<file path="src/rtl/frame_sequencer.sv">
`default_nettype none
// +----------------------------------------------------------------------------+
// | Module      : frame_sequencer                                              |
// | Description : Daisy-chained LED frame sequencer. Hunts for a 16-bit        |
// |               header, captures a 36-bit B/G/R colour payload, regenerates  |
// |               the header and forwards the rest of the stream to the next   |
// |               LED with a 16-cycle delay, then drains after an idle run.    |
// |               Optional feature macro: PAYLOAD_PARITY_EN (adds a 37th       |
// |               even-parity payload bit and a parityErr pulse).              |
// | Revision    : 1.0 - initial release                                        |
// +----------------------------------------------------------------------------+
module frame_sequencer (
    input  logic        reCLK,
    input  logic        globalReset,
    input  logic        reData,
    input  logic [15:0] REF16Bits,
    input  logic [5:0]  idleLen,
    output logic        dataOut,
    output logic [11:0] Bdata,
    output logic [11:0] Gdata,
    output logic [11:0] Rdata,
    output logic        dataValid,
    output logic        busy,
    output logic        parityErr
);

`ifdef PAYLOAD_PARITY_EN
    localparam int c_PLEN = 37;
`else
    localparam int c_PLEN = 36;
`endif
    localparam logic [5:0] c_LAST_BIT = 6'(c_PLEN - 1);
    localparam logic [3:0] c_DRAIN_LAST = 4'd15;
    localparam logic [5:0] c_ZRUN_MAX = 6'd63;

    localparam logic [1:0] c_HUNT    = 2'd0;
    localparam logic [1:0] c_CAPTURE = 2'd1;
    localparam logic [1:0] c_FORWARD = 2'd2;
    localparam logic [1:0] c_DRAIN   = 2'd3;

    logic [1:0]        r_state;
    logic [15:0]       r_sreg;
    logic [5:0]        r_bitcnt;
    logic [5:0]        r_zrun;
    logic [3:0]        r_draincnt;
    logic [c_PLEN-2:0] r_shadow;
    logic              r_dataOut;
    logic              r_dataValid;
    logic              r_busy;
    logic [11:0]       r_b;
    logic [11:0]       r_g;
    logic [11:0]       r_r;

    // Window seen by the header comparator / next value of the forward shifter
    logic [15:0]       w_window;
    logic              w_match;
    // Full payload including the bit being sampled on this edge
    logic [c_PLEN-1:0] w_payload;
    logic [35:0]       w_words;
    logic              w_last_bit;
    logic              w_accept;
    // Zero-run bookkeeping; 7 bits so an idleLen of 0 can mean a run of 64
    logic [6:0]        w_run_len;
    logic [6:0]        w_idle_target;
    logic              w_idle_hit;
    logic [5:0]        w_zrun_next;

    assign w_window      = {r_sreg[14:0], reData};
    assign w_match       = (w_window == REF16Bits);
    assign w_payload     = {r_shadow, reData};
    assign w_words       = w_payload[c_PLEN-1 -: 36];
    assign w_last_bit    = (r_bitcnt == c_LAST_BIT);
    assign w_run_len     = {1'b0, r_zrun} + 7'd1;
    assign w_idle_target = (idleLen == 6'd0) ? 7'd64 : {1'b0, idleLen};
    assign w_idle_hit    = !reData && (w_run_len == w_idle_target);
    assign w_zrun_next   = reData ? 6'd0 :
                           ((r_zrun == c_ZRUN_MAX) ? c_ZRUN_MAX : r_zrun + 6'd1);

`ifdef PAYLOAD_PARITY_EN
    logic r_parityErr;
    // Even parity over all payload bits, parity bit included
    assign w_accept  = ~^w_payload;
    assign parityErr = r_parityErr;
`else
    assign w_accept  = 1'b1;
    assign parityErr = 1'b0;
`endif

    // Sequencer: state, shifters, counters and all registered outputs
    always_ff @(posedge reCLK or negedge globalReset) begin
        if (!globalReset) begin
            r_state     <= c_HUNT;
            r_sreg      <= 16'd0;
            r_bitcnt    <= 6'd0;
            r_zrun      <= 6'd0;
            r_draincnt  <= 4'd0;
            r_shadow    <= '0;
            r_dataOut   <= 1'b0;
            r_dataValid <= 1'b0;
            r_busy      <= 1'b0;
            r_b         <= 12'd0;
            r_g         <= 12'd0;
            r_r         <= 12'd0;
`ifdef PAYLOAD_PARITY_EN
            r_parityErr <= 1'b0;
`endif
        end else begin
            // Pulses last exactly one cycle
            r_dataValid <= 1'b0;
`ifdef PAYLOAD_PARITY_EN
            r_parityErr <= 1'b0;
`endif
            case (r_state)
                c_HUNT: begin
                    // dataOut stays masked to 0 while hunting
                    r_sreg    <= w_window;
                    r_dataOut <= 1'b0;
                    if (w_match) begin
                        r_state  <= c_CAPTURE;
                        r_bitcnt <= 6'd0;
                        r_busy   <= 1'b1;
                    end
                end

                c_CAPTURE: begin
                    r_shadow  <= w_payload[c_PLEN-2:0];
                    r_bitcnt  <= r_bitcnt + 6'd1;
                    r_dataOut <= 1'b0;
                    if (w_last_bit) begin
                        // Regenerate the header for the next LED in the chain
                        r_state   <= c_FORWARD;
                        r_sreg    <= REF16Bits;
                        r_dataOut <= REF16Bits[15];
                        r_bitcnt  <= 6'd0;
                        r_zrun    <= 6'd0;
                        if (w_accept) begin
                            r_b         <= w_words[35:24];
                            r_g         <= w_words[23:12];
                            r_r         <= w_words[11:0];
                            r_dataValid <= 1'b1;
                        end
`ifdef PAYLOAD_PARITY_EN
                        else begin
                            r_parityErr <= 1'b1;
                        end
`endif
                    end
                end

                c_FORWARD: begin
                    // Headers seen here are plain data; only the idle run matters
                    r_sreg    <= w_window;
                    r_dataOut <= r_sreg[14];
                    r_zrun    <= w_zrun_next;
                    if (w_idle_hit) begin
                        r_state    <= c_DRAIN;
                        r_draincnt <= 4'd0;
                        r_zrun     <= 6'd0;
                    end
                end

                c_DRAIN: begin
                    // Flush the delay line with zeros; reData is ignored
                    r_draincnt <= r_draincnt + 4'd1;
                    if (r_draincnt == c_DRAIN_LAST) begin
                        r_state    <= c_HUNT;
                        r_sreg     <= 16'd0;
                        r_dataOut  <= 1'b0;
                        r_busy     <= 1'b0;
                        r_draincnt <= 4'd0;
                    end else begin
                        r_sreg    <= {r_sreg[14:0], 1'b0};
                        r_dataOut <= r_sreg[14];
                    end
                end

                default: begin
                    r_state <= c_HUNT;
                    r_busy  <= 1'b0;
                end
            endcase
        end
    end

    assign dataOut   = r_dataOut;
    assign dataValid = r_dataValid;
    assign busy      = r_busy;
    assign Bdata     = r_b;
    assign Gdata     = r_g;
    assign Rdata     = r_r;

endmodule
`default_nettype wire

</file>
<file path="config.mk">
export PLATFORM = ihp-sg13g2
export DESIGN_NAME = frame_sequencer
export DESIGN_NICKNAME = d
export VERILOG_FILES = /design/src/rtl/frame_sequencer.sv
export SDC_FILE = /design/constraint.sdc
export NUM_CORES = 1
export LEC_CHECK = 0
export BUFFER_PORTS_ARGS = -buffer_cell sg13g2_buf_2
export CAP_MARGIN = 5
export CORE_MARGIN = 24
export CORE_UTILIZATION = 45
export CTS_CLUSTER_SIZE = 4
export DETAILED_ROUTE_END_ITERATION = 10
export GPL_TIMING_DRIVEN = 0
export PLACE_DENSITY = 0.69
export SLEW_MARGIN = 0
export SYNTH_ARGS = -nofsm -noshare
export SYNTH_HDL_FRONTEND = slang
export SYNTH_SLANG_ARGS = --single-unit
</file>
<file path="constraint.sdc">
create_clock -name reCLK -period 2.5 [get_ports reCLK]
set_clock_uncertainty 0.05 [all_clocks]
set_input_delay 0.125 -clock reCLK [delete_from_list [all_inputs] [get_ports reCLK]]
set_output_delay 0.125 -clock reCLK [all_outputs]
set_load 0.03 [all_outputs]
</file>
==> impl_summary.txt, run 1 <==
----------------------------------------------------
[Outcome]
  Result of the run ... finished, violations left
  Failing checks ... fanout limit

[Clock network]
  Sink Count ... about 110
  Number of resized instances in the post-cts repair step ... 0
  Largest buffer count on any clock path ... 2
  Clock tree from TritonCTS ... built
  Buffer count from post-CTS setup fixing ... 0
  Clock tree root driver cell ... sg13g2_buf_8
  Number of buffers created by CTS ... 17
  Cts-stage hold buffer count ... 1
  Clock-pin slew on the worst setup and hold paths ... around 0.030 ns
  H-tree depth ... 4
  Clk Latency, worst-skew pair ... roughly 0.3 ns

[Placement]
  Post-placement worst setup slack ... between 0.6 and 0.7 ns
  Number of placed instances, taps included ... 535
  Port-buffer cells ... 62
  Detailed placer's ending HPWL ... about 12000 µm
  Routability-driven placement congestion ratio ... a little over 0.5
  Dpl cell area ... 0.00987 mm²

[Worst setup path]
  Startpoint Class ... register
  Worst reg-to-reg path cell count ... 11
  Largest delay share family, worst path ... buffers and inverters
  Slowest library cell on the worst path ... sg13g2_and4_2
  Buffers & Inverters on Critical Path ... 5
  Nature of the critical path endpoint ... register
  Data arrival time of the critical path ... 1.99 ns
  WP data required ... 2.62 ns
  Critical path cell sequence ... buf_8 > buf_1 > and4_2 > nand3_1 > a21o_1 > a221oi_1 > buf_4 > buf_1 > a21o_2 > buf_8 > a21o_1
  Largest stage delay on the critical path ... 0.23 ns
  Number of logic stages on the critical path including buffering ... 11
  Largest fanout on the critical path ... 8
  Kind of critical path ... reg2reg

[Power and ir drop]
  Leakage power figure ... ~600 nW
  Worst VDD drop ... 5.34 mV
  Pwr/cell area ... 362 mW/mm²

[Route]
  Detail-routed via count per cell ... 6.28
  Number of design rule violations left after detail routing ... 0
  Metal3 routed WL ... approximately 7000 µm
  Detail Route Metal4 WL ... between 150 and 200 µm
  Antenna Nets Post-Route ... 0
  DR iter-0 viols ... 177
  First drt pass iteration count ... 4
  Vias ... 3503
  Routed wire length ... 15500 µm
  Post-detailed-route wirelength per cell ... between 20 and 30 µm
  Routed length on Metal2 ... 8410 µm

[GRT]
  Number of antenna violations at the first check in global routing ... 0
  Overflow left after global routing ... 0
  Number of global-route vias before repair ... 3693
  Gr usage total ... 0.0595
  Pin count of the biggest net entering global routing ... 17
  Wire length of the first global-routing pass ... 24900 µm

[Cells and area]
  Layout overhead on the synthesized area ... 18.2%
  Number of antenna repair diodes ... 0
  Net count reported at finish ... 580
  Share of layout cells above drive strength 1 ... 0.179
  Final cell count without fillers ... 558
  Final instance area ... between 0.01 and 0.015 mm²

[STA]
  Pins over their fanout limit ... 1
  Final max-slew violation count ... 0
  Count of endpoints failing hold in the final timing report ... 0
  Final period demand of the worst path ... 1.86 ns
  Transition time at the pin with the least slew margin ... 0.270 ns
  Accumulated negative setup slack ... 0 ns
  Post-route worst setup slack ... around 0.64 ns
  Final setup violation count ... 0
  Highest achievable clock rate ... 537 MHz
  Slew Limit Headroom ... 0.892
  Unrepaired setup endpoints after global routing ... false
  Final cycle utilization of the critical path ... 0.745

[Yosys]
  Top FF cell, synth ... sg13g2_dfrbpq_1
  Sequential cell area fraction in the yosys report ... 0.581
  Yosys warning count ... 1
  Syn_nets ... 459
  Number of distinct library cells after synthesis ... 30
  Synth Register Bits ... 107
  Syn avg cell area ... ~21 µm²
  Mapped Area ... 0.00903 mm²
  Cells after synthesis ... 434

[Floorplan]
  Boundary pin count ... between 60 and 70
  Initial core utilization ... 0.468
  Floorplan die area ... 0.0360 mm²
  Die height ... 190 µm
  Tapcell Cnt ... 0
  Standard cell core area ... ~0.019 mm²
  Core Rows ... 36
  Die width ... 190 µm

[Run]
  Max-Cap Viols ... 0

[Min path]
  Depth of the worst hold-timing path ... 3
  Worst hold-check path type ... in2reg

----------------------------------------------------
[report_power, final]
part / switching [mW] / internal [mW]
registers: 0.00810 / 2.31
clock network: 0.487 / 0.963
logic: 0.0543 / 0.0382
[stage by stage]
| step | util | hold slack (ns) | total power, mW |
|---|---|---|---|
| floorplan | - | 0.172 | 2.37 |
| global placement | 0.498 | 0.240 | 2.42 |
| detailed placement | 0.512 | 0.248 | 2.43 |
| CTS | 0.553 | 0.0122 | 3.88 |
| global route | 0.553 | 0.0142 | 3.95 |
| finish | 0.553 | 0.0263 | 3.86 |
[logic make-up (layout without fill, tap and decap cells)]
logic type / after synthesis / after routing / synth area share
other: 1 / 1 / 0.000804
xor gates and xnor gates: 19 / 19 / 0.0306
buffers and inverters: 67 / 191 / 0.0607
and+or+nand+nor: 87 / 87 / 0.0876
muxes: 74 / 74 / 0.149
AOI/OAI and AO/OA: 79 / 79 / 0.0908
DFF: 107 / 107 / 0.581
[worst min-delay path: cells and delay by family]
| family | cells | cell delay [ns] |
|---|---|---|
| buffers and inverters | 1 | 0.07 |
| AOI/OAI and AO/OA | 2 | 0.14 |
[registers in the layout, indices dropped and copies added, names as in the netlist, 2 cells and up]
signal	cells
r_shadow	35
Bdata	12
r_bitcnt	6
r_draincnt	4
r_state	2
Rdata	12
Gdata	12
r_sreg	15
r_zrun	6
[cell type report]
type | instances | area [µm²]
multi-input cells | 259 | 3230
fillers | 986 | 8600
inverters | 34 | 185
plain buffers | 33 | 363
flip-flops and latches | 107 | 5240
clock inverters | 5 | 27.2
tie cells | 1 | 7.26
clock buffers | 17 | 749
repair buffers | 102 | 862
[metal layers]
| layer | global-route usage | share of wire |
|---|---|---|
| Metal2 | 0.147 | 0.54 |
| Metal3 | 0.0960 | 0.45 |
| Metal4 | 0 | 0.011 |
| Metal5 | 0 | 0 |
[worst paths after layout]
| check | end | slack, ns | start |
|---|---|---|---|
| worst max-delay path | r_state[0] | 0.64 | r_zrun[0] |
| worst min-delay path | r_sreg[8] | 0.03 | REF16Bits[8] |
| worst max register to register | r_state[0] | 0.64 | r_zrun[0] |
| worst min register to register | busy | 0.26 | busy |
| max in group asynchronous | r_shadow[20] | 1.64 | globalReset |
| min in group asynchronous | r_zrun[4] | 0.28 | globalReset |
[placed cells by master, fill, tap and decap left out, types with 2 or more instances in the layout]
cell	count
sg13g2_a21o_1	9
sg13g2_a21oi_1	10
sg13g2_a221oi_1	3
sg13g2_a22oi_1	27
sg13g2_and2_1	8
sg13g2_buf_1	55
sg13g2_buf_16	16
sg13g2_buf_2	72
sg13g2_buf_8	7
sg13g2_dfrbpq_1	107
sg13g2_inv_1	39
sg13g2_mux2_1	74
sg13g2_nand2_1	25
sg13g2_nand2b_1	8
sg13g2_nand3_1	10
sg13g2_nand3b_1	2
sg13g2_nand4_1	8
sg13g2_nor2_1	9
sg13g2_nor3_1	6
sg13g2_nor4_1	2
sg13g2_o21ai_1	29
sg13g2_or3_1	3
sg13g2_or4_1	2
sg13g2_xnor2_1	19
[cell usage after synthesis (8+ instances only)]
| library cell | number | area share |
|---|---|---|
| sg13g2_a22oi_1 | 27 | 0.032 |
| sg13g2_nand2_1 | 25 | 0.020 |
| sg13g2_mux2_1 | 74 | 0.15 |
| sg13g2_dfrbpq_1 | 107 | 0.58 |
| sg13g2_and2_1 | 8 | 0.0080 |
| sg13g2_a21o_1 | 9 | 0.013 |
| sg13g2_nor2_1 | 9 | 0.0072 |
| sg13g2_buf_1 | 16 | 0.013 |
| sg13g2_nand3_1 | 10 | 0.010 |
| sg13g2_o21ai_1 | 29 | 0.029 |
| sg13g2_nand2b_1 | 8 | 0.0080 |
| sg13g2_nand4_1 | 8 | 0.0096 |
| sg13g2_inv_1 | 34 | 0.021 |
| sg13g2_a21oi_1 | 10 | 0.010 |
| sg13g2_xnor2_1 | 19 | 0.031 |
| sg13g2_buf_2 | 10 | 0.010 |
Note: power is estimated with default switching activity, not from simulation.
==> run 2, diff against run 1 <==
--- a/config.mk
+++ b/config.mk
@@ -12,7 +12,7 @@
 export CTS_CLUSTER_SIZE = 4
 export DETAILED_ROUTE_END_ITERATION = 10
 export GPL_TIMING_DRIVEN = 0
-export PLACE_DENSITY = 0.69
+export PLACE_DENSITY = 0.72
 export SLEW_MARGIN = 0
 export SYNTH_ARGS = -nofsm -noshare
 export SYNTH_HDL_FRONTEND = slang
==> constraint.sdc (replaced) <==
create_clock -name reCLK -period 1.66 [get_ports reCLK]
set_clock_uncertainty 0.05 [all_clocks]
set_input_delay 0.083 -clock reCLK [delete_from_list [all_inputs] [get_ports reCLK]]
set_output_delay 0.083 -clock reCLK [all_outputs]
set_load 0.03 [all_outputs]
==> impl_summary.txt, run 2 (synthesis results as in run 1) <==
----------------------------------------------------
[Worst setup path]
  Origin of the critical flop-to-flop path ... r_zrun[0]
  Slack of the worst reg-to-reg path ... 0.03 ns (-0.61 ns)
  Largest stage delay on the critical path ... 0.20 ns (-0.03 ns)
  Slowest library cell on the worst path ... sg13g2_and4_2
  WP data required ... 1.78 ns (-0.84 ns)
  Data arrival time of the critical path ... 1.75 ns (-0.24 ns)
  Worst reg-to-reg path cell count ... 11 (unchanged)
  Kind of critical path ... reg2reg
  End of the worst register-to-register path ... r_state[0]
  Buffers & Inverters on Critical Path ... 5 (unchanged)
  Critical path cell sequence ... buf_8 > buf_4 > and4_2 > nand3_1 > a21o_1 > a221oi_1 > buf_4 > buf_4 > a21o_2 > buf_8 > a21o_1
  Nature of the critical path endpoint ... register
  Cell mode on critical path ... sg13g2_buf_4
  Number of logic stages on the critical path including buffering ... 11 (unchanged)
  Startpoint Class ... register
  End point of the critical path ... r_state[0]
  Largest delay share family, worst path ... buffers and inverters
  Largest fanout on the critical path ... 8 (unchanged)
  Setup crit start ... r_zrun[0]

[STA]
  Count of endpoints failing hold in the final timing report ... 0 (unchanged)
  Final period demand of the worst path ... 1.63 ns (-0.234 ns)
  Final setup violation count ... 0 (unchanged)
  Pins over their fanout limit ... 1 (unchanged)
  Accumulated negative setup slack ... 0 ns (unchanged)
  Final max-slew violation count ... 0 (unchanged)
  Final cycle utilization of the critical path ... 0.982 (+0.236)
  Highest achievable clock rate ... 614 MHz (+14%)
  Transition time at the pin with the least slew margin ... 0.293 ns (+0.0230 ns)
  Slew Limit Headroom ... 0.883 (-0.00916)

[Route]
  Antenna Nets Post-Route ... 0 (unchanged)
  Metal3 routed WL ... 6860 µm (-1.5%)
  Detail Route Metal4 WL ... 299 µm (+72%)
  Highest routed layer ... Metal4
  Number of design rule violations left after detail routing ... 0 (unchanged)
  Detail-routed via count per cell ... 6.26 (-0.21%)
  Routed length on Metal2 ... 8760 µm (+4.1%)
  Routed wire length ... 15900 µm (+2.4%)
  Post-detailed-route wirelength per cell ... 27.7 µm (-0.64%)
  Vias ... 3602 (+2.8%)
  DR iter-0 viols ... 239 (+35%)
  First drt pass iteration count ... 4 (unchanged)

[Cells and area]
  Most frequent standard cell in the layout excluding fill and tap cells ... sg13g2_dfrbpq_1
  Share of layout cells above drive strength 1 ... 0.195 (+0.0156)
  Final design utilization ... 0.569 (+0.0153)
  Layout overhead on the synthesized area ... 21.4%
  Number of antenna repair diodes ... 0 (unchanged)
  Register with the most flip-flops ... r_shadow
  Number of fill cells in the layout ... 973 (-1.3%)
  Flip-flop count of the largest register, all copies and words added ... 35 (unchanged)
  Net count reported at finish ... 597 (+2.9%)
  Registers with the most flip-flops ... r_shadow x35, r_sreg x15
  Most used cells in the layout excluding fill and tap cells ... sg13g2_dfrbpq_1, sg13g2_buf_2, sg13g2_mux2_1

[Clock network]
  Clk Latency, worst-skew pair ... 0.29 ns (about the same)
  Clock-pin slew on the worst setup and hold paths ... 0.03 ns (about the same)
  Sink Count ... 107 (unchanged)
  Largest buffer count on any clock path ... 2 (unchanged)
  Clock tree from TritonCTS ... built
  H-tree depth ... 4 (unchanged)
  Clock tree root driver cell ... sg13g2_buf_8
  Number of buffers created by CTS ... 17 (unchanged)

[Floorplan]
  Tapcell Cnt ... 0 (unchanged)
  Boundary pin count ... 65 (unchanged)
  Die width ... 190 µm (unchanged)
  Die height ... 190 µm (unchanged)
  Standard cell core area ... 0.0193 mm² (unchanged)
  Initial core utilization ... 0.468 (unchanged)
  Core Rows ... 36 (unchanged)
  Floorplan die area ... 0.0360 mm² (unchanged)

[Placement]
  Port-buffer cells ... 62 (unchanged)
  Detailed placer's ending HPWL ... 12100 µm (+1.7%)
  Routability-driven placement congestion ratio ... 0.512 (+0.85%)

[Power and ir drop]
  Worst VDD drop ... 4.87 mV (-8.8%)
  Pwr/cell area ... 532 mW/mm² (+47%)
  Leakage power figure ... 605 nW (-2.0%)

[GRT]
  Number of global-route vias before repair ... 3778 (+2.3%)
  Overflow left after global routing ... 0 (unchanged)
  Gr usage total ... 0.0597 (+0.000189)
  Number of antenna violations at the first check in global routing ... 0 (unchanged)
  Pin count of the biggest net entering global routing ... 17 (unchanged)
  Wire length of the first global-routing pass ... 25100 µm (+1.0%)

[Outcome]
  Result of the run ... finished, violations left
  Failing checks ... fanout limit

[Run]
  Max-Cap Viols ... 0 (unchanged)

[Min path]
  Worst hold-check path type ... in2reg

----------------------------------------------------
==> run 2: changes by cell type in the layout (fill, tap and decap cells not counted), sizes merged <==
| cell | before | now |
|---|---|---|
| buf | 151 | 153 |
| dlygate4sd3 | 1 | 16 |
==> run 2: cell type report <==
class	instances	area, µm²	area share
tie cells	1	7.26	0.000662
multi-input cells	259	3230	0.295
flip-flops and latches	107	5240	0.478
clock buffers	17	749	0.0684
clock inverters	5	27.2	0.00248
plain buffers	33	365	0.0333
inverters	34	185	0.0169
repair buffers	119	1150	0.105
==> run 2: worst min-delay path by stage <==
stage	cells past startpoint	slack, ns	end	startpoint
3_5_place_dp	3	0.25	dataOut	REF16Bits[15]
3_3_place_gp	2	0.24	busy	busy
4_1_cts	2	0.08	Rdata[0]	reData
2_1_floorplan	0	0.13	Bdata[0]	globalReset
6_report	3	0.09	r_sreg[0]	reData
5_1_grt	2	0.1	r_shadow[0]	reData
==> run 2: stage by stage <==
| step | instances | hold slack (ns) | area, µm² | power (mW) | worst slack [ns] |
|---|---|---|---|---|---|
| 4_1_cts | 571 | 0.0774 | 10900 | 5.86 | -0.00301 |
| 5_1_grt | 575 | 0.0988 | 11000 | 5.97 | -0.000837 |
| 3_3_place_gp | 496 | 0.240 | 9590 | 3.64 | -0.0178 |
| 6_report | 575 | 0.0895 | 11000 | 5.83 | 0.0306 |
| 3_5_place_dp | 533 | 0.255 | 9860 | 3.66 | -0.116 |
| 2_1_floorplan | 434 | 0.130 | 9030 | 3.57 | 0.284 |
==> run 2: worst min-delay path, delay by kind of cell <==
| family | cells | cell delay (ns) |
|---|---|---|
| buffers and inverters | 1 | 0.16 |
| AND/OR/NAND/NOR | 1 | 0.09 |
| AO/OA/AOI/OAI | 1 | 0.06 |
==> run 2: power breakdown <==
| part | switching, mW | internal (mW) |
|---|---|---|
| sequential | 0.0130 | 3.47 |
| combinational | 0.0860 | 0.0770 |
| clock | 0.726 | 1.45 |
==> run 2: timing repair <==
action / 4_1_cts / 5_1_grt
gates resized for setup: 6 / 8
endpoints found under the hold margin: 16 / 0
setup buffers: 0 / 4
hold buffers: 16 / 0
endpoints found under the setup margin: 31 / 55
pin swaps: 1 / 4
==> run 2: layer usage <==
metal / global-route usage / up-vias
Metal5: 0 / -
Metal4: 0 / 0
Metal3: 0.0929 / 82
Metal2: 0.152 / 1656
Metal1: - / 1864
==> run 3, diff against run 2 <==
--- a/config.mk
+++ b/config.mk
@@ -7,6 +7,7 @@
 export LEC_CHECK = 0
 export BUFFER_PORTS_ARGS = -buffer_cell sg13g2_buf_2
 export CAP_MARGIN = 5
+export CORE_ASPECT_RATIO = 1.1
 export CORE_MARGIN = 24
 export CORE_UTILIZATION = 45
 export CTS_CLUSTER_SIZE = 4
==> impl_summary.txt, run 3 (synthesis results as in run 1) <==
----------------------------------------------------
[Power and ir drop]
  Pwr/cell area ... 532 mW/mm² (about the same)
  Leakage power figure ... 605 nW (about the same)
  Worst VDD drop ... 7.68 mV (+58%)
  Total Power ... 5.82 mW (about the same)

[Route]
  First drt pass iteration count ... 4 (unchanged)
  DR iter-0 viols ... 205 (-14%)
  Post-detailed-route wirelength per cell ... 27.6 µm (about the same)
  Detail-routed via count per cell ... 6.23 (-0.51%)
  Number of design rule violations left after detail routing ... 0 (unchanged)
  Antenna Nets Post-Route ... 0 (unchanged)
  Routed wire length ... 15800 µm (-0.44%)
  Vias ... 3571 (-0.86%)

[Floorplan]
  Initial core utilization ... 0.466 (-0.00254)
  Die height ... 197 µm (+3.6%)
  Tapcell Cnt ... 0 (unchanged)
  Floorplan die area ... 0.0360 mm² (about the same)
  Die width ... 183 µm (-3.5%)
  Boundary pin count ... 65 (unchanged)
  Core Rows ... 38 (+5.6%)
  Standard cell core area ... 0.0194 mm² (+0.55%)

[Clock network]
  Number of buffers created by CTS ... 17 (unchanged)
  Largest buffer count on any clock path ... 2 (unchanged)
  Sink Count ... 107 (unchanged)
  H-tree depth ... 4 (unchanged)
  Clk Latency, worst-skew pair ... 0.30 ns (about the same)
  Clock tree root driver cell ... sg13g2_buf_8
  Clock tree from TritonCTS ... built
  Clock-pin slew on the worst setup and hold paths ... 0.03 ns (about the same)

[GRT]
  Wire length of the first global-routing pass ... 25000 µm (-0.40%)
  Overflow left after global routing ... 0 (unchanged)
  Number of antenna violations at the first check in global routing ... 0 (unchanged)
  Gr usage total ... 0.0606 (+0.000877)
  Number of global-route vias before repair ... 3733 (-1.2%)
  Pin count of the biggest net entering global routing ... 17 (unchanged)

[Cells and area]
  Area occupied by registers ... 0.00524 mm² (about the same)
  Net count reported at finish ... 595 (-0.34%)
  Register with the most flip-flops ... r_shadow
  Layout overhead on the synthesized area ... 21.4% (about the same)
  Number of fill cells in the layout ... 1014 (+4.2%)
  Flip-flop count of the largest register, all copies and words added ... 35 (unchanged)
  Most used cells in the layout excluding fill and tap cells ... sg13g2_dfrbpq_1, sg13g2_buf_2, sg13g2_mux2_1
  Most frequent standard cell in the layout excluding fill and tap cells ... sg13g2_dfrbpq_1
  Final instance area ... 0.0110 mm² (about the same)
  Final design utilization ... 0.566 (-0.00318)
  Number of antenna repair diodes ... 0 (unchanged)
  Final cell count without fillers ... 573 (-0.35%)
  Combined area of the multi-input logic cells ... 0.00323 mm² (unchanged)
  Registers with the most flip-flops ... r_shadow x35, r_sreg x15
  Share of layout cells above drive strength 1 ... 0.194 (-0.00107)

[Worst setup path]
  Startpoint Class ... register
  Nature of the critical path endpoint ... register
  Worst reg-to-reg path cell count ... 11 (unchanged)
  Kind of critical path ... reg2reg
  Largest fanout on the critical path ... 8 (unchanged)
  Data arrival time of the critical path ... 1.72 ns (-0.03 ns)
  WP data required ... 1.79 ns (about the same)

[STA]
  Highest achievable clock rate ... 627 MHz (+2.2%)
  Final cycle utilization of the critical path ... 0.960 (-0.0213)
  Count of endpoints failing hold in the final timing report ... 0 (unchanged)
  Final setup violation count ... 0 (unchanged)
  Final max-slew violation count ... 0 (unchanged)
  Post-route worst setup slack ... 0.0659 ns (+0.0353 ns)
  Unrepaired setup endpoints after global routing ... false
  Final period demand of the worst path ... 1.59 ns (-0.0353 ns)
  Pins over their fanout limit ... 1 (unchanged)
  Slew Limit Headroom ... 0.888 (+0.00479)
  Transition time at the pin with the least slew margin ... 0.281 ns (-0.0120 ns)

[Placement]
  Dpl cell area ... 0.00986 mm² (unchanged)
  Post-placement worst setup slack ... -0.188 ns (-0.0715 ns)
  Detailed placer's ending HPWL ... 11800 µm (-2.9%)
  Number of placed instances, taps included ... 533 (unchanged)
  Port-buffer cells ... 62 (unchanged)
  Routability-driven placement congestion ratio ... 0.513 (+0.14%)

[Outcome]
  Failing checks ... fanout limit
  Result of the run ... finished, violations left

[Min path]
  Worst hold-check path type ... in2reg
  Depth of the worst hold-timing path ... 3 (unchanged)

[Run]
  Max-Cap Viols ... 0 (unchanged)

----------------------------------------------------
run 3: routing by layer:
metal	routed length [µm]	global-route usage
Metal5	3	0
Metal2	8610	0.155
Metal3	6880	0.0927
Metal4	348	0.00111
run 3: power by group:
part	total, mW	internal, mW	switching, mW
sequential	3.49	3.47	0.0125
clock	2.17	1.45	0.724
combinational	0.164	0.0769	0.0870
total	5.82	5.00	0.823
run 3: area by class of cell:
cell class              instances  share of cell area
clock inverters                 5             0.00248
plain buffers                  33              0.0333
multi-input cells             259               0.295
inverters                      34              0.0169
clock buffers                  17              0.0684
tie cells                       1            0.000662
repair buffers                117               0.105
flip-flops and latches        107               0.478
run 3: per-stage QoR:
| step | setup TNS (ns) | hold slack, ns |
|---|---|---|
| 6_report | 0 | 0.0480 |
| 5_1_grt | 0 | 0.0374 |
| 4_1_cts | -0.0340 | 0.0127 |
| 3_5_place_dp | -1.99 | 0.255 |
| 3_3_place_gp | -0.195 | 0.242 |
| 2_1_floorplan | 0 | 0.130 |
run 3: worst paths after layout:
check	from	end	slack, ns
min in group asynchronous	globalReset	r_shadow[31]	0.24
setup / recovery	r_zrun[0]	r_state[0]	0.07
hold / removal	REF16Bits[11]	r_sreg[11]	0.05
max in group asynchronous	globalReset	Rdata[2]	0.76
hold reg to reg	busy	busy	0.26
setup reg to reg	r_zrun[0]	r_state[0]	0.07
run 3: timing repair:
item	4_1_cts	5_1_grt
resized for setup	8	8
setup buffers	1	2
setup endpoints to repair	50	54
pin swaps	1	3
hold endpoints to repair	15	0
hold buffers	15	0
run 3: worst max-delay path, stage by stage (launching register included):
cell	delay [ns]
sg13g2_dfrbpq_1	0.19
sg13g2_buf_8	0.08
sg13g2_buf_8	0.07
sg13g2_and4_2	0.19
sg13g2_nand3_1	0.09
sg13g2_a21o_1	0.12
sg13g2_a221oi_1	0.17
sg13g2_buf_4	0.15
sg13g2_buf_8	0.08
sg13g2_a21o_2	0.11
sg13g2_buf_8	0.08
sg13g2_a21o_1	0.09
